--- src/rtl/digiota_scan_ctrl_if.sv ---
// Control and result handshake bundle for the digital OTA scan sequencer.
// master: scan requester / result consumer; slave: the sequencer.
interface digiota_scan_ctrl_if #(
  parameter int unsigned NCH   = 4,
  parameter int unsigned CH_W  = 2,
  parameter int unsigned CNT_W = 5
);
  logic             start;
  logic             abort;
  logic [NCH-1:0]   ch_mask;
  logic             busy;
  logic             done;
  logic             res_valid;
  logic             res_ready;
  logic [CH_W-1:0]  res_ch;
  logic [CNT_W-1:0] res_count;
  logic             res_bit;

  modport master (
    output start, abort, ch_mask, res_ready,
    input  busy, done, res_valid, res_ch, res_count, res_bit
  );

  modport slave (
    input  start, abort, ch_mask, res_ready,
    output busy, done, res_valid, res_ch, res_count, res_bit
  );
endinterface

--- src/rtl/digiota_scan_ctrl.sv ---
// Time-shares one OTA/comparator across NCH channels: select, settle, count
// comparator-high samples, and hand each result out over valid/ready.
module digiota_scan_ctrl #(
  parameter int unsigned NCH    = 4,
  parameter int unsigned CH_W   = 2,
  parameter int unsigned SETTLE = 8,
  parameter int unsigned NSAMP  = 16,
  parameter int unsigned CNT_W  = 5
) (
  input  logic            clk,
  input  logic            rst_n,
  input  logic            cmp_in,
  output logic [CH_W-1:0] ch_sel,
  output logic            ota_en,
  digiota_scan_ctrl_if.slave bus
);

  localparam int unsigned TMR_W = 8;

  typedef enum logic [1:0] {
    ST_IDLE,
    ST_SETTLE,
    ST_SAMPLE,
    ST_REPORT
  } state_t;

  state_t           state;
  logic [NCH-1:0]   scan_mask;
  logic [TMR_W-1:0] settle_cnt;
  logic [TMR_W-1:0] samp_cnt;
  logic [CNT_W-1:0] acc;
  logic             sync1;
  logic             sync2;

  logic [CNT_W-1:0] acc_final_c;
  logic             maj_c;
  logic [NCH-1:0]   mask_rem_c;

  // Lowest set bit gives ascending scan order.
  function automatic logic [CH_W-1:0] lowest(input logic [NCH-1:0] m);
    lowest = '0;
    for (int i = int'(NCH) - 1; i >= 0; i--) begin
      if (m[i]) lowest = CH_W'(i);
    end
  endfunction

  always_comb begin
    acc_final_c = acc + CNT_W'(sync2);
    maj_c       = {acc_final_c, 1'b0} > (CNT_W + 1)'(NSAMP);
    mask_rem_c  = scan_mask & ~(NCH'(1) << ch_sel);
  end

  always_ff @(posedge clk) begin
    if (!rst_n) begin
      state         <= ST_IDLE;
      scan_mask     <= '0;
      settle_cnt    <= '0;
      samp_cnt      <= '0;
      acc           <= '0;
      sync1         <= 1'b0;
      sync2         <= 1'b0;
      ch_sel        <= '0;
      ota_en        <= 1'b0;
      bus.busy      <= 1'b0;
      bus.done      <= 1'b0;
      bus.res_valid <= 1'b0;
      bus.res_ch    <= '0;
      bus.res_count <= '0;
      bus.res_bit   <= 1'b0;
    end else begin
      sync1    <= cmp_in;
      sync2    <= sync1;
      bus.done <= 1'b0;
      // Abort wins over start and over a handshake in the same cycle.
      if (bus.abort && state != ST_IDLE) begin
        state         <= ST_IDLE;
        scan_mask     <= '0;
        ota_en        <= 1'b0;
        bus.busy      <= 1'b0;
        bus.res_valid <= 1'b0;
      end else begin
        case (state)
          ST_IDLE: begin
            if (bus.start && !bus.abort) begin
              if (bus.ch_mask != '0) begin
                scan_mask  <= bus.ch_mask;
                ch_sel     <= lowest(bus.ch_mask);
                settle_cnt <= TMR_W'(SETTLE - 1);
                ota_en     <= 1'b1;
                bus.busy   <= 1'b1;
                state      <= ST_SETTLE;
              end else begin
                bus.done <= 1'b1;
              end
            end
          end
          ST_SETTLE: begin
            if (settle_cnt == '0) begin
              acc      <= '0;
              samp_cnt <= '0;
              state    <= ST_SAMPLE;
            end else begin
              settle_cnt <= settle_cnt - TMR_W'(1);
            end
          end
          ST_SAMPLE: begin
            acc      <= acc_final_c;
            samp_cnt <= samp_cnt + TMR_W'(1);
            if (samp_cnt == TMR_W'(NSAMP - 1)) begin
              bus.res_count <= acc_final_c;
              bus.res_ch    <= ch_sel;
              bus.res_bit   <= maj_c;
              bus.res_valid <= 1'b1;
              ota_en        <= 1'b0;
              state         <= ST_REPORT;
            end
          end
          ST_REPORT: begin
            if (bus.res_ready) begin
              bus.res_valid <= 1'b0;
              scan_mask     <= mask_rem_c;
              if (mask_rem_c != '0) begin
                ch_sel     <= lowest(mask_rem_c);
                settle_cnt <= TMR_W'(SETTLE - 1);
                ota_en     <= 1'b1;
                state      <= ST_SETTLE;
              end else begin
                bus.busy <= 1'b0;
                bus.done <= 1'b1;
                state    <= ST_IDLE;
              end
            end
          end
          default: state <= ST_IDLE;
        endcase
      end
    end
  end

endmodule

--- src/flat_wrapper.sv ---
// flat-port wrapper written by rule: the top's interface ports become plain ports
module digiota_scan_ctrl_flat 
#(
  parameter int unsigned NCH    = 4,
  parameter int unsigned CH_W   = 2,
  parameter int unsigned SETTLE = 8,
  parameter int unsigned NSAMP  = 16,
  parameter int unsigned CNT_W  = 5
)
  (clk, rst_n, cmp_in, ch_sel, ota_en, bus_start, bus_abort, bus_ch_mask, bus_res_ready, bus_busy, bus_done, bus_res_valid, bus_res_ch, bus_res_count, bus_res_bit);
  digiota_scan_ctrl_if #(.NCH(NCH), .CH_W(CH_W), .CNT_W(CNT_W)) bus_i ();
  input  logic clk;
  input  logic rst_n;
  input  logic cmp_in;
  output logic [CH_W-1:0] ch_sel;
  output logic ota_en;
  input wire logic [$bits(bus_i.start)-1:0] bus_start;
  input wire logic [$bits(bus_i.abort)-1:0] bus_abort;
  input wire logic [$bits(bus_i.ch_mask)-1:0] bus_ch_mask;
  input wire logic [$bits(bus_i.res_ready)-1:0] bus_res_ready;
  output wire logic [$bits(bus_i.busy)-1:0] bus_busy;
  output wire logic [$bits(bus_i.done)-1:0] bus_done;
  output wire logic [$bits(bus_i.res_valid)-1:0] bus_res_valid;
  output wire logic [$bits(bus_i.res_ch)-1:0] bus_res_ch;
  output wire logic [$bits(bus_i.res_count)-1:0] bus_res_count;
  output wire logic [$bits(bus_i.res_bit)-1:0] bus_res_bit;
  assign bus_i.start = bus_start;
  assign bus_i.abort = bus_abort;
  assign bus_i.ch_mask = bus_ch_mask;
  assign bus_i.res_ready = bus_res_ready;
  assign bus_busy = bus_i.busy;
  assign bus_done = bus_i.done;
  assign bus_res_valid = bus_i.res_valid;
  assign bus_res_ch = bus_i.res_ch;
  assign bus_res_count = bus_i.res_count;
  assign bus_res_bit = bus_i.res_bit;
  digiota_scan_ctrl #(.NCH(NCH), .CH_W(CH_W), .SETTLE(SETTLE), .NSAMP(NSAMP), .CNT_W(CNT_W)) u_core (.clk(clk), .rst_n(rst_n), .cmp_in(cmp_in), .ch_sel(ch_sel), .ota_en(ota_en), .bus(bus_i));
endmodule
--- config.mk ---
export PLATFORM = ihp-sg13g2
export DESIGN_NAME = digiota_scan_ctrl_flat
export DESIGN_NICKNAME = d
export VERILOG_FILES = /design/src/rtl/digiota_scan_ctrl_if.sv /design/src/rtl/digiota_scan_ctrl.sv /design/src/flat_wrapper.sv
export SDC_FILE = /design/constraint.sdc
export NUM_CORES = 1
export LEC_CHECK = 0
export ABC_CLOCK_PERIOD_IN_PS = 2430
export BUFFER_PORTS_ARGS = -buffer_cell sg13g2_buf_1
export CORE_ASPECT_RATIO = 0.6
export CORE_UTILIZATION = 35
export CTS_BUF_LIST = sg13g2_buf_8
export CTS_CLUSTER_DIAMETER = 200
export DETAILED_ROUTE_END_ITERATION = 16
export PLACE_DENSITY = 0.5
export SLEW_MARGIN = 20
export SYNTH_ARGS = -nofsm -noshare
export SYNTH_HDL_FRONTEND = slang
export SYNTH_SLANG_ARGS = --single-unit
--- constraint.sdc ---
create_clock -name clk -period 2.43 [get_ports clk]
set_input_delay 0 -clock clk [delete_from_list [all_inputs] [get_ports clk]]
set_output_delay 0 -clock clk [all_outputs]
set_load 0.01 [all_outputs]
## Yosys cells after proc, flatten, opt, wreduce, memory -nomap -nowiden

Cells that the tools add are included.

| word-level totals | value |
|---|---|
| logic and storage cells | 110 |
| register bits | 43 |
| output and inout bits | 14 |
| bits of input ports | 10 |

| cells by class | value |
|---|---|
| reduce and logical (&&, ||, !) cells | 23 |
| bitwise gates (word level) | 4 |
| add/sub/neg operators | 3 |
| shift operators | 1 |
| $lt $le $gt $ge | 1 |
| equality and inequality tests | 12 |
| muxes and demuxes | 51 |

Operators by type and width:

| operator | number |
|---|---|
| $mux W8 | 6 |
| $mux W2 | 17 |
| $pmux W8 S3 | 1 |
| $pmux W8 S2 | 1 |
| $mux W1 | 14 |
| $mux W4 | 3 |
| $reduce_and A6 Y1 | 2 |
| $ne A2 B1 Y1 const B | 5 |
| $pmux W5 S2 | 1 |
| $reduce_and A5 Y1 | 2 |
| $reduce_and A3 Y1 | 3 |
| $add A8 B1 Y8 const B | 1 |
| $eq A8 B4 Y1 const B | 1 |
| $logic_not A8 Y1 | 1 |
| $pmux W2 S4 | 1 |
| $pmux W4 S2 | 1 |
| $reduce_bool A2 Y1 | 4 |
| $reduce_bool A4 Y1 | 2 |
| $sub A8 B1 Y8 const B | 1 |
| $reduce_and A7 Y1 | 1 |
| $gt A6 B5 Y1 const B | 1 |
| $ne A2 B2 Y1 const B | 3 |
| $pmux W1 S2 | 3 |
| $reduce_bool A3 Y1 | 2 |
| other kinds (15) | 18 |

## Logic depth before layout (Yosys ltp)

Gate-level depths: netlist (run 1).

| depth | value |
|---|---|
| depth after elaboration | 10 |
| mapped depth | 8 |
| mapped depth without buffers | 5 |

## Least setup slack after synthesis (run 1)

No wires, ideal clock.

| timing | value |
|---|---|
| path kind | flip-flop to flip-flop |
| start point | register u_core.samp_cnt[0] |
| end point | register u_core.bus.res_count[3] (netlist name) |
| data required time | 2.302 ns |
| stages on the path, launching flop included | 9 |
| path buffers | 3 |
| arrival time | 0.925 ns |
| library setup time | 0.128 ns |
| setup slack | 1.377 ns |
| clock period less this slack | 1.053 ns |
| path through | dfrbpq_1 and4_1 buf_8 and2_1 and2_1 buf_4 buf_8 and2_1 nor3_2 |

| between the ends | value |
|---|---|
| cells in the longest elaborated chain, start to end | 2 |

Ends and longest elaborated chain:

| item | RTL line | source |
|---|---|---|
| start: declaration | digiota_scan_ctrl.sv:30 | `logic [TMR_W-1:0] samp_cnt;` |
| start signal: assignment | digiota_scan_ctrl.sv:108 | `samp_cnt <= samp_cnt + TMR_W'(1);` |
| $eq A8 B4 Y1 | digiota_scan_ctrl.sv:109 | `if (samp_cnt == TMR_W'(NSAMP - 1)) begin` |
| $reduce_and A3 Y1 (no line) | -- |  |

No other way between the ends.
A chain may end at the register's enable or synchronous reset.

## Worst setup path in the final report (run 1)

| timing | value |
|---|---|
| start point | register u_core.state[0] |
| end point | register u_core.bus.res_ch[0] (netlist name) |

| between the ends | value |
|---|---|
| cells in the longest elaborated chain, start to end | 4 |
| elaborated cells on any way between the ends | 5 |
| classes of those cells | 1 x eq/ne; 1 x bitwise; 3 x reduce/logical |

Ends and longest elaborated chain:

| item | RTL line | source |
|---|---|---|
| start: declaration | digiota_scan_ctrl.sv:27 | `state_t state;` |
| start signal: assignment | digiota_scan_ctrl.sv:55 | `state <= ST_IDLE;` |
| start signal: assignment | digiota_scan_ctrl.sv:76 | `state <= ST_IDLE;` |
| start signal: assignment | digiota_scan_ctrl.sv:91 | `state <= ST_SETTLE;` |
| $reduce_bool A2 Y1 | digiota_scan_ctrl.sv:75 | `if (bus.abort && state != ST_IDLE) begin` |
| $logic_and A1 B1 Y1 | digiota_scan_ctrl.sv:75 |  |
| $not A1 Y1 (no line) | -- |  |
| $reduce_and A3 Y1 (no line) (*) | -- |  |

Mark *: on every way between the ends. The rest lies on a longest branch, timed or not.

==> qor.csv, run 1 <==
metric,value,unit
status,"complete, no violations",
std cell rows,23,
CTS tree,built,
insertion delay to the later sink of the worst-skew pair,180,ps
antenna violations before repair,0,
number of violations reported at the end of detailed-routing iteration 0,85,
overall via count from detail_route,2281,
Pwr per Cell Area,345,nW/um^2
max-capacitance violation count,0,
global-route usage over all layers,0.0541,
unrepaired setup endpoints after global routing,false,
Crit Path Category,flip-flop to flip-flop,
minimum setup slack among reg-to-reg paths,980,ps
syn avg cell area,15.2,um^2
"Non-Filler Cell Area, Final",5370,um^2
sw frac,0.229,
number of resized instances in the post-cts repair step,0,
total of buffers placed on input and output ports,23,
CP max-delay cell,dfrbpq_1,
"Worst Setup Slack, final",979,ps
internal power,1.43,mW
via count of the first global-routing pass,2444,
Top delay family on crit path,simple AND/OR/NAND/NOR gates,
clock tree sinks,43,
count of antenna-violating nets left after detailed routing,0,
total number of yosys warnings,1,
number of max-fanout violations in the final report,0,
H-tree lvl count,3,
worst max-slew margin expressed relative to the limit,0.828,
worst endpoint required time,2480,ps
post-placement setup slack,983,ps
n_diodes,0,
worst reg-to-reg path cell count,8,
synthesized instance count,312,
Max Fclk,0.689,GHz
Seq cells post-synth,43,
number of nets at the end of the flow,401,
wire length of the first global-routing pass,14100,um
Boundary Pins,24,
Die ar.,23200,um^2
number of cells on the critical path,8,
critical path data arrival time,1500,ps
core region area,13000,um^2
sequential fraction of design power,0.570,
setup total negative slack,0,ps
fraction of power consumed by combinational cells,0.176,
CP Launch Type,flip-flop,
detailed-placement wirelength estimate,6750,um
Avg Vias per Cell,5.79,
number of placed cells counting well taps,379,
Worst Hold Slack,42.4,ps
Unique masters post-synth,34,
fill count,828,
post-detailed-routing wire length,8630,um
utilization of the core after routing,0.412,
Metal3 Wirelength,4510,um
Leak Pwr,494,nW
hold violation total from the final report,0,
type of the worst min-delay path,input port to flip-flop,
Clock Skews,3.15,ps
tap cell count,0,
ordered cell list for the critical path,"buf_1, buf_1, nand2b_2, nor2_2, and2_1, buf_1, nand2b_1, a21oi_1",
die extent in y,125,um
VDD IR-drop max,2250,uV
CP Capture Type,flip-flop,
critical path capture point,u_core.bus.res_ch[0]$_SDFFE_PN0P_,
cell taking the most area after synthesis,dfrbpq_1,
clock share of power,0.254,
"slowest stage delay, CP",210,ps
number of DRC violations after detailed routing,0,
CTS root buf,buf_8,
global-route congestion overflow total,0,
portion of the post-synthesis area used by sequential elements,0.444,
area after detailed placement,5110,um^2
"top cells by area, synth","dfrbpq_1, a21oi_1, o21ai_1",
hold buffers post-CTS,1,
largest net degree at the start of global routing,9,
Max Fanout on Critical Path,7,
Post-Layout Cell Count,394,
Metal2 layer wirelength in the final routing,4060,um
slew at the pin closest to its max-slew limit,432,ps
prevailing post-synth register cell,dfrbpq_1,
most frequent cells in the layout,"dfrbpq_1, tiehi, a21oi_1",
sw power,0.423,mW
share of the synthesized area in the top cell type,0.444,
first-pass detailed-route iteration total,4,
mean routed wirelength per cell,21.9,um
Period minus WS final,1450,ps
PnR Total Power,1.85,mW
Die X-Extent,185,um
cell area after synthesis,4750,um^2
post-CTS clock slew at the launch and capture registers of the worst setup and hold paths,30,ps
total of endpoints with negative setup slack in the final report,0,
startpoint of the lowest-slack register-to-register path,u_core.state[0]$_SDFFE_PP0P_,
r2r endpoint,u_core.bus.res_ch[0]$_SDFFE_PN0P_,
Post-CTS Repair Setup Buffers,0,
number of CTS-inserted buffers,9,
Final Wtd Congestion,0.436,
layout cell share with drive strength beyond 1,0.0584,
initial core utilization,0.365,
critical path's most frequent cell,buf_1,
layout overhead on the synthesized area,13.1,%
routed length on Metal4,61,um
Crit path buffers/inverters,3,
Max Slew Vio Count,0,
CTS Buffer Depth,2,
timing startpoint of the critical path,u_core.state[0]$_SDFFE_PP0P_,
fraction of the cycle the final worst path needs,0.597,
[cell type report]
cell class,count,area [um^2],area share
clock buffers,9,212,0.0395
clock inverters,5,27.2,0.00507
repair buffers,38,285,0.0530
inverters,13,70.8,0.0132
tie cells,43,312,0.0581
flip-flops and latches,43,2110,0.392
multi-input cells,243,2360,0.439
[cells in the mapped netlist, drive strengths merged, types with 4 or more instances]
master and count:
nand2 24, or3 5, inv 13, and4 4
buf 12, or2 7, a21o 6, nor2 25
nand2b 11, and2 22, nand3 12, nor4 8
nor2b 10, dfrbpq 43, nand4 4, nor3 16
o21ai 32, a21oi 41
[state kept, by name, indices dropped and copies added (netlist names)]
name                  count
u_core.bus.res_ch         2
u_core.sync2              1
u_core.settle_cnt         8
u_core.bus.res_bit        1
u_core.ota_en             1
u_core.samp_cnt           8
u_core.sync1              1
u_core.acc                5
u_core.bus.res_valid      1
u_core.bus.done           1
u_core.bus.res_count      5
u_core.ch_sel             2
u_core.bus.busy           1
u_core.state              2
u_core.scan_mask          4
[worst reg2reg max path: stages (launching register included)]
cell and delay [ps]:
dfrbpq_1 210, buf_1 130, buf_1 130, nand2b_2 180, nor2_2 180, and2_1 190, buf_1 150, nand2b_1 100
a21oi_1 60
[power groups by stage]
stage | clock (mW) | combinational, mW | sequential, mW
after floorplan | 0 | 0.260 | 1.06
after detailed placement | 0 | 0.321 | 1.06
final | 0.470 | 0.326 | 1.05
after global placement | 0 | 0.327 | 1.06
after CTS | 0.485 | 0.324 | 1.05
after global routing | 0.515 | 0.364 | 1.06
[how the worst min path moves through the flow]
stage                     slack, ps  depth (start not counted)                                to            from
after global routing             30                          3  u_core.scan_mask[3]$_SDFFE_PP0P_  bus_ch_mask[3]
after floorplan                  90                          1           u_core.sync1$_SDFF_PN0_          cmp_in
after CTS                        20                          3  u_core.scan_mask[3]$_SDFFE_PP0P_  bus_ch_mask[3]
after detailed placement        150                          2           u_core.sync1$_SDFF_PN0_          cmp_in
after global placement          150                          2           u_core.sync1$_SDFF_PN0_          cmp_in
final                            40                          3  u_core.scan_mask[3]$_SDFFE_PP0P_  bus_ch_mask[3]
[cell families after synthesis]
logic type      Yosys count  share of synthesized area
xor+xnor                  5                     0.0153
other cells               1                    0.00153
compound gates           81                      0.160
mux                       2                    0.00765
flops                    43                      0.444
simple gates            155                      0.313
buf+inv                  25                     0.0581
[per-layer routing]
metal	global-route usage	part of all wire	vias to the layer above
Metal1	-	-	1241
Metal2	0.114	0.47	1023
Metal3	0.103	0.52	17
Metal4	0	0.0071	0
Metal5	0	0	-
No activity file was read; power rests on OpenSTA's default activity.
==> run 2: changes to the inputs <==
--- a/config.mk
+++ b/config.mk
@@ -5,7 +5,8 @@
 export SDC_FILE = /design/constraint.sdc
 export NUM_CORES = 1
 export LEC_CHECK = 0
-export ABC_CLOCK_PERIOD_IN_PS = 2430
+export ABC_AREA = 1
+export ABC_CLOCK_PERIOD_IN_PS = 1500
 export BUFFER_PORTS_ARGS = -buffer_cell sg13g2_buf_1
 export CORE_ASPECT_RATIO = 0.6
 export CORE_UTILIZATION = 35
==> constraint.sdc (replaced) <==
create_clock -name clk -period 1.5 [get_ports clk]
set_input_delay 0 -clock clk [delete_from_list [all_inputs] [get_ports clk]]
set_output_delay 0 -clock clk [all_outputs]
set_load 0.01 [all_outputs]
==> run 2 against run 1 <==
Compared with the run above:
- clock power is 65% higher
- non-clock buffer count is 12 higher
- sequential share of layout area is 0.40 points higher
- power is 100% higher
- wire length is 5.8% lower
- clock skew is 1.1 ps higher
- register-to-register slack worse by 810 ps
==> qor.csv, run 2 <==
metric,value,unit,change
status,"complete, no violations",,unchanged
area after detailed placement,5020,um^2,was 5110 um^2
critical path data arrival time,1380,ps,was 1500 ps
complex-gate fraction of the synthesized area,0.120,,was 0.160
fraction of the cycle the final worst path needs,0.887,,was 0.597
insertion delay to the later sink of the worst-skew pair,170,ps,was 180 ps
H-tree lvl count,3,,unchanged
prevailing post-synth register cell,dfrbpq_1,,unchanged
slew at the pin closest to its max-slew limit,239,ps,was 432 ps
parity-gate share of the synthesized area counting xor and xnor cells,0.0196,,was 0.0153
total of buffers placed on input and output ports,23,,unchanged
total number of yosys warnings,1,,unchanged
hold violation total from the final report,0,,unchanged
Die X-Extent,181,um,was 185 um
r2r endpoint,u_core.settle_cnt[5]$_SDFFE_PN0P_,,was u_core.bus.res_ch[0]$_SDFFE_PN0P_
syn avg cell area,13.4,um^2,was 15.2 um^2
wire length of the first global-routing pass,13200,um,was 14100 um
ordered cell list for the critical path,"nand2_1, nor2_1, nand2_1, nor2_1, nor2_2, buf_1, nand4_1, nand2_1, nor2_1",,"was buf_1, buf_1, nand2b_2, nor2_2, and2_1, buf_1, nand2b_1, a21oi_1"
"commonest non-fill, non-tap cell in the layout",nand2_1,,
total of endpoints with negative setup slack in the final report,0,,unchanged
Final Wtd Congestion,0.477,,was 0.436
global-route congestion overflow total,0,,unchanged
simple-gate share of the synthesized area,0.315,,was 0.313
cell taking the most area after synthesis,dfrbpq_1,,unchanged
Top delay family on crit path,simple AND/OR/NAND/NOR gates,,unchanged
post-detailed-routing wire length,8130,um,was 8630 um
CTS tree,built,,unchanged
worst hold endpoint,u_core.scan_mask[3]$_SDFFE_PP0P_,,unchanged
layout overhead on the synthesized area,19.5,%,was 13.1%
detailed-placement wirelength estimate,6200,um,was 6750 um
number of max-fanout violations in the final report,0,,unchanged
std cell rows,22,,was 23
via count of the first global-routing pass,2305,,was 2444
minimum setup slack among reg-to-reg paths,170,ps,was 980 ps
leading registers by flop count,"u_core.samp_cnt (8), u_core.settle_cnt (8)",,unchanged
Unique masters post-synth,25,,was 34
"Non-Filler Cell Area, Final",5320,um^2,was 5370 um^2
share of the synthesized area in the top cell type,0.474,,was 0.444
overall via count from detail_route,2229,,was 2281
Boundary Pins,24,,unchanged
post-CTS clock slew at the launch and capture registers of the worst setup and hold paths,30,ps,about the same
clock tree sinks,43,,unchanged
largest net degree at the start of global routing,9,,unchanged
number of nets at the end of the flow,439,,was 401
number of DRC violations after detailed routing,0,,unchanged
worst max-slew margin expressed relative to the limit,0.905,,was 0.828
Clock Skews,4.24,ps,was 3.15 ps
worst endpoint required time,1550,ps,was 2480 ps
n_diodes,0,,unchanged
Seq cells post-synth,43,,unchanged
antenna violations before repair,0,,unchanged
number of violations reported at the end of detailed-routing iteration 0,78,,was 85
Period minus WS final,1330,ps,was 1450 ps
portion of the post-synthesis area used by sequential elements,0.474,,was 0.444
die extent in y,122,um,was 125 um
mean routed wirelength per cell,18.8,um,was 21.9 um
worst reg-to-reg path cell count,9,,was 8
"slowest stage delay, CP",220,ps,was 210 ps
initial core utilization,0.369,,was 0.365
number of instances on the worst hold path,3,,unchanged
startpoint of the lowest-slack register-to-register path,u_core.state[0]$_SDFFE_PP0P_,,unchanged
fill count,770,,was 828
CTS root buf,buf_8,,unchanged
global-route usage over all layers,0.0535,,was 0.0541
synthesized instance count,332,,was 312
most frequent cells in the layout,"nand2_1, nor2_1, inv_1",,"was dfrbpq_1, tiehi, a21oi_1"
setup total negative slack,0,ps,unchanged
core region area,12100,um^2,was 13000 um^2
most frequently used cell type in the post-synthesis netlist,nand2_1,,was dfrbpq_1
Pwr per Cell Area,712,nW/um^2,was 345 nW/um^2
layout cell share with drive strength beyond 1,0.0440,,was 0.0584
cell area after synthesis,4450,um^2,was 4750 um^2
Die ar.,22100,um^2,was 23200 um^2
unrepaired setup endpoints after global routing,false,,unchanged
mux share of post-synthesis cell area,0,,was 0.00765
CP Capture Type,flip-flop,,unchanged
first-pass detailed-route iteration total,5,,was 4
CP max-delay cell,dfrbpq_1,,unchanged
main combinational cell family by area after synthesis,simple AND/OR/NAND/NOR gates,,unchanged
"top cells by area, synth","dfrbpq_1, nand2_1, nor2_1",,"was dfrbpq_1, a21oi_1, o21ai_1"
count of antenna-violating nets left after detailed routing,0,,unchanged
Leak Pwr,436,nW,was 494 nW
Avg Vias per Cell,5.16,,was 5.79
Max Fclk,0.752,GHz,was 0.689 GHz
Max Slew Vio Count,0,,unchanged
leading cell types by count after synthesis,"nand2_1, nor2_1, inv_1",,"was dfrbpq_1, a21oi_1, o21ai_1"
CP Launch Type,flip-flop,,unchanged
VDD IR-drop max,7330,uV,was 2250 uV
type of the worst min-delay path,input port to flip-flop,,unchanged
Max Fanout on Critical Path,7,,unchanged
max-capacitance violation count,0,,unchanged
Worst Hold Launch,bus_ch_mask[3],,unchanged
tap cell count,0,,unchanged
Crit Path Category,flip-flop to flip-flop,,unchanged
CTS Buffer Depth,2,,unchanged
Crit path buffers/inverters,1,,was 3
number of CTS-inserted buffers,9,,unchanged
[run 2: through the flow]
step / util / hold slack (ps) / std cells / total power [mW] / setup WS, ps
floorplan: - / 83.1 / 374 / 2.74 / 220
global placement: 0.416 / 149 / 413 / 3.01 / 61.0
detailed placement: 0.416 / 146 / 413 / 3.00 / 86.6
CTS: 0.438 / 38.2 / 428 / 3.79 / 72.8
global route: 0.441 / 49.2 / 432 / 4.03 / 7.28
finish: 0.441 / 44.2 / 432 / 3.78 / 170
[run 2: cell type report]
| cell class | count | area [um^2] | share of cell area |
|---|---|---|---|
| multi-input cells | 237 | 2030 | 0.382 |
| repair buffers | 50 | 376 | 0.0706 |
| inverters | 45 | 250 | 0.0471 |
| clock buffers | 9 | 212 | 0.0399 |
| tie cells | 43 | 312 | 0.0587 |
| flip-flops and latches | 43 | 2110 | 0.396 |
| clock inverters | 5 | 27.2 | 0.00512 |
[run 2: worst reg2reg max path, delay by kind of cell, from the launching register on]
family,cells,stage delay [ps]
DFF,1,220
and+or+nand+nor,8,850
buffers and inverters,1,130
[run 2: repair_timing]
item	CTS	global route
hold buffers	1	0
resized for setup	0	3
hold endpoints to repair	1	0
setup buffers	0	4
setup endpoints to repair	0	22
[run 2: routing by layer]
layer / wire length, um / up-vias / global-route usage
Metal5: 0 / - / 0
Metal4: 96 / 0 / 0
Metal3: 4300 / 19 / 0.0978
Metal2: 3730 / 955 / 0.119
Metal1: - / 1255 / -
[run 2: how the worst max path moves through the flow]
| stage | startpoint | end | slack [ps] | depth (start not counted) |
|---|---|---|---|---|
| 6_report | u_core.state[0]$_SDFFE_PP0P_ | u_core.settle_cnt[5]$_SDFFE_PN0P_ | 170 | 9 |
| 3_5_place_dp | u_core.ch_sel[0]$_SDFFE_PN0P_ | u_core.settle_cnt[5]$_SDFFE_PN0P_ | 90 | 10 |
| 4_1_cts | u_core.ch_sel[0]$_SDFFE_PN0P_ | u_core.settle_cnt[5]$_SDFFE_PN0P_ | 70 | 10 |
| 5_1_grt | u_core.samp_cnt[0]$_SDFFE_PN0P_ | u_core.bus.res_count[1]$_SDFFE_PN0P_ | 7 | 11 |
| 2_1_floorplan | u_core.settle_cnt[0]$_SDFFE_PN0P_ | u_core.settle_cnt[1]$_SDFFE_PN0P_ | 220 | 8 |
| 3_3_place_gp | u_core.ch_sel[0]$_SDFFE_PN0P_ | u_core.settle_cnt[0]$_SDFFE_PN0P_ | 60 | 10 |
[run 2: cell families (layout without fill, tap and decap cells)]
| kind of cell | after synthesis | in the layout |
|---|---|---|
| and+or+nand+nor | 174 | 174 |
| AOI/OAI and AO/OA | 57 | 57 |
| buffers and inverters | 51 | 109 |
| DFF | 43 | 43 |
| xor gates and xnor gates | 6 | 6 |
| other | 1 | 43 |
[run 2: report_power, final]
| group | switching [mW] | total, mW | internal (mW) |
|---|---|---|---|
| combinational | 0.647 | 1.03 | 0.387 |
| sequential | 0.102 | 1.98 | 1.87 |
| clock | 0.323 | 0.775 | 0.451 |
==> run 3: changes to the inputs <==
--- a/config.mk
+++ b/config.mk
@@ -5,15 +5,16 @@
 export SDC_FILE = /design/constraint.sdc
 export NUM_CORES = 1
 export LEC_CHECK = 0
-export ABC_AREA = 1
 export ABC_CLOCK_PERIOD_IN_PS = 1500
 export BUFFER_PORTS_ARGS = -buffer_cell sg13g2_buf_1
+export CELL_PAD_IN_SITES_DETAIL_PLACEMENT = 0
+export CELL_PAD_IN_SITES_GLOBAL_PLACEMENT = 1
 export CORE_ASPECT_RATIO = 0.6
 export CORE_UTILIZATION = 35
 export CTS_BUF_LIST = sg13g2_buf_8
 export CTS_CLUSTER_DIAMETER = 200
 export DETAILED_ROUTE_END_ITERATION = 16
-export PLACE_DENSITY = 0.5
+export PLACE_DENSITY = 0.61
 export SLEW_MARGIN = 20
 export SYNTH_ARGS = -nofsm -noshare
 export SYNTH_HDL_FRONTEND = slang
==> run 3 against run 2 <==
Compared with the run above:
- core utilization shrank 2.7 points
- register-to-register slack gained 40 ps
- fmax grew 2.7%
- power shrank 20%
- sequential power shrank 14%
- largest cell class is now multi-input gates
==> qor.csv, run 3 (synthesized netlist as in run 1, its figures left out) <==
metric,value,unit,change
n_diodes,0,,unchanged
worst max-slew margin expressed relative to the limit,0.878,,was 0.905
Leak Pwr,489,nW,was 436 nW
hold violation total from the final report,0,,unchanged
Post-CTS Repair Setup Buffers,0,,unchanged
status,"complete, no violations",,unchanged
number of violations reported at the end of detailed-routing iteration 0,94,,was 78
worst endpoint required time,1550,ps,about the same
Crit Path Category,flip-flop to flip-flop,,unchanged
fill count,844,,was 770
wire length of the first global-routing pass,14400,um,was 13200 um
number of instances on the worst hold path,3,,unchanged
total of endpoints with negative setup slack in the final report,0,,unchanged
Pwr per Cell Area,559,nW/um^2,was 712 nW/um^2
Clock Skews,3.47,ps,was 4.24 ps
Worst Hold Launch,bus_ch_mask[2],,was bus_ch_mask[3]
number of CTS-inserted buffers,9,,unchanged
largest net degree at the start of global routing,9,,unchanged
timing startpoint of the critical path,u_core.state[0]$_SDFFE_PP0P_,,unchanged
Period minus WS final,1290,ps,was 1330 ps
antenna violations before repair,0,,unchanged
worst reg-to-reg path cell count,6,,was 9
Max Fclk,0.772,GHz,was 0.752 GHz
mean routed wirelength per cell,22.4,um,was 18.8 um
Boundary Pins,24,,unchanged
Die ar.,23200,um^2,was 22100 um^2
CTS Buffer Depth,2,,unchanged
number of DRC violations after detailed routing,0,,unchanged
tap cell count,0,,unchanged
type of the worst min-delay path,input port to flip-flop,,unchanged
max-capacitance violation count,0,,unchanged
Max Fanout on Critical Path,8,,was 7
die extent in y,125,um,was 122 um
slew at the pin closest to its max-slew limit,307,ps,was 239 ps
Avg Vias per Cell,5.81,,was 5.16
layout overhead on the synthesized area,13.6,%,was 19.5%
Die X-Extent,185,um,was 181 um
total of buffers placed on input and output ports,23,,unchanged
H-tree lvl count,3,,unchanged
layout cell share with drive strength beyond 1,0.0606,,was 0.0440
CP Launch Type,flip-flop,,unchanged
most frequent cells in the layout,"dfrbpq_1, tiehi, a21oi_1",,"was nand2_1, nor2_1, inv_1"
CP Capture Type,flip-flop,,unchanged
overall via count from detail_route,2299,,was 2229
leading registers by flop count,"u_core.samp_cnt (8), u_core.settle_cnt (8)",,unchanged
global-route congestion overflow total,0,,unchanged
Worst Hold Slack,42.1,ps,was 44.2 ps
post-detailed-routing wire length,8860,um,was 8130 um
detailed-placement wirelength estimate,6880,um,was 6200 um
hold buffers post-CTS,1,,unchanged
post-CTS clock slew at the launch and capture registers of the worst setup and hold paths,30,ps,about the same
unrepaired setup endpoints after global routing,false,,unchanged
Max Slew Vio Count,0,,unchanged
std cell rows,23,,was 22
number of resized instances in the post-cts repair step,0,,unchanged
via count of the first global-routing pass,2400,,was 2305
number of nets at the end of the flow,403,,was 439
utilization of the core after routing,0.414,,was 0.441
startpoint of the lowest-slack register-to-register path,u_core.state[0]$_SDFFE_PP0P_,,unchanged
footprint of the flip-flops and latches,2110,um^2,unchanged
initial core utilization,0.365,,was 0.369
fraction of the cycle the final worst path needs,0.863,,was 0.887
global-route usage over all layers,0.0542,,was 0.0535
VDD IR-drop max,5390,uV,was 7330 uV
setup total negative slack,0,ps,unchanged
insertion delay to the later sink of the worst-skew pair,170,ps,about the same
critical path data arrival time,1340,ps,was 1380 ps
CTS root buf,buf_8,,unchanged
clock tree sinks,43,,unchanged
CTS tree,built,,unchanged
area of combinational cells with multiple inputs,2360,um^2,was 2030 um^2
first-pass detailed-route iteration total,4,,was 5
core region area,13000,um^2,was 12100 um^2
count of antenna-violating nets left after detailed routing,0,,unchanged
number of max-fanout violations in the final report,0,,unchanged
Final Wtd Congestion,0.436,,was 0.477
==> run 3: path summary, 6_finish.rpt <==
check	end	slack, ps
hold reg to reg	u_core.sync2$_SDFF_PN0_	260
setup / recovery	u_core.settle_cnt[4]$_SDFFE_PN0P_	210
setup reg to reg	u_core.settle_cnt[4]$_SDFFE_PN0P_	210
hold / removal	u_core.scan_mask[2]$_SDFFE_PP0P_	40
==> run 3: final cells by class <==
type / count / share of cell area
inverters: 13 / 0.0131
tie cells: 43 / 0.0579
clock buffers: 9 / 0.0394
clock inverters: 5 / 0.00505
multi-input cells: 243 / 0.437
repair buffers: 40 / 0.0569
flip-flops and latches: 43 / 0.391
==> run 3: per-layer routing <==
layer	vias to the layer above	track usage	wire (um)
Metal2	1032	0.116	4110
Metal4	0	0	56
Metal3	23	0.101	4700
Metal5	-	0	0
Metal1	1244	-	-
==> run 3: critical path: stages, from the launching register on <==
cell and delay [ps]:
dfrbpq_1 250, buf_1 190, and2_2 170, nand2_1 100
a21oi_1 230, nor3_2 130, a21oi_1 90
==> run 3: power breakdown <==
| group | switching, mW | internal, mW |
|---|---|---|
| Combinational | 0.324 | 0.210 |
| Sequential | 0.0539 | 1.65 |
| Clock | 0.317 | 0.451 |
| Total | 0.695 | 2.32 |
==> run 3: metrics by stage <==
| stage | area (um^2) | std cells | power, mW | worst slack (ps) |
|---|---|---|---|---|
| after detailed placement | 5140 | 381 | 2.25 | 208 |
| final | 5390 | 396 | 3.01 | 205 |
| after global placement | 5140 | 381 | 2.26 | 222 |
| after CTS | 5390 | 396 | 3.03 | 197 |
| after floorplan | 5050 | 354 | 2.14 | 447 |
| after global routing | 5390 | 396 | 3.16 | 32.9 |
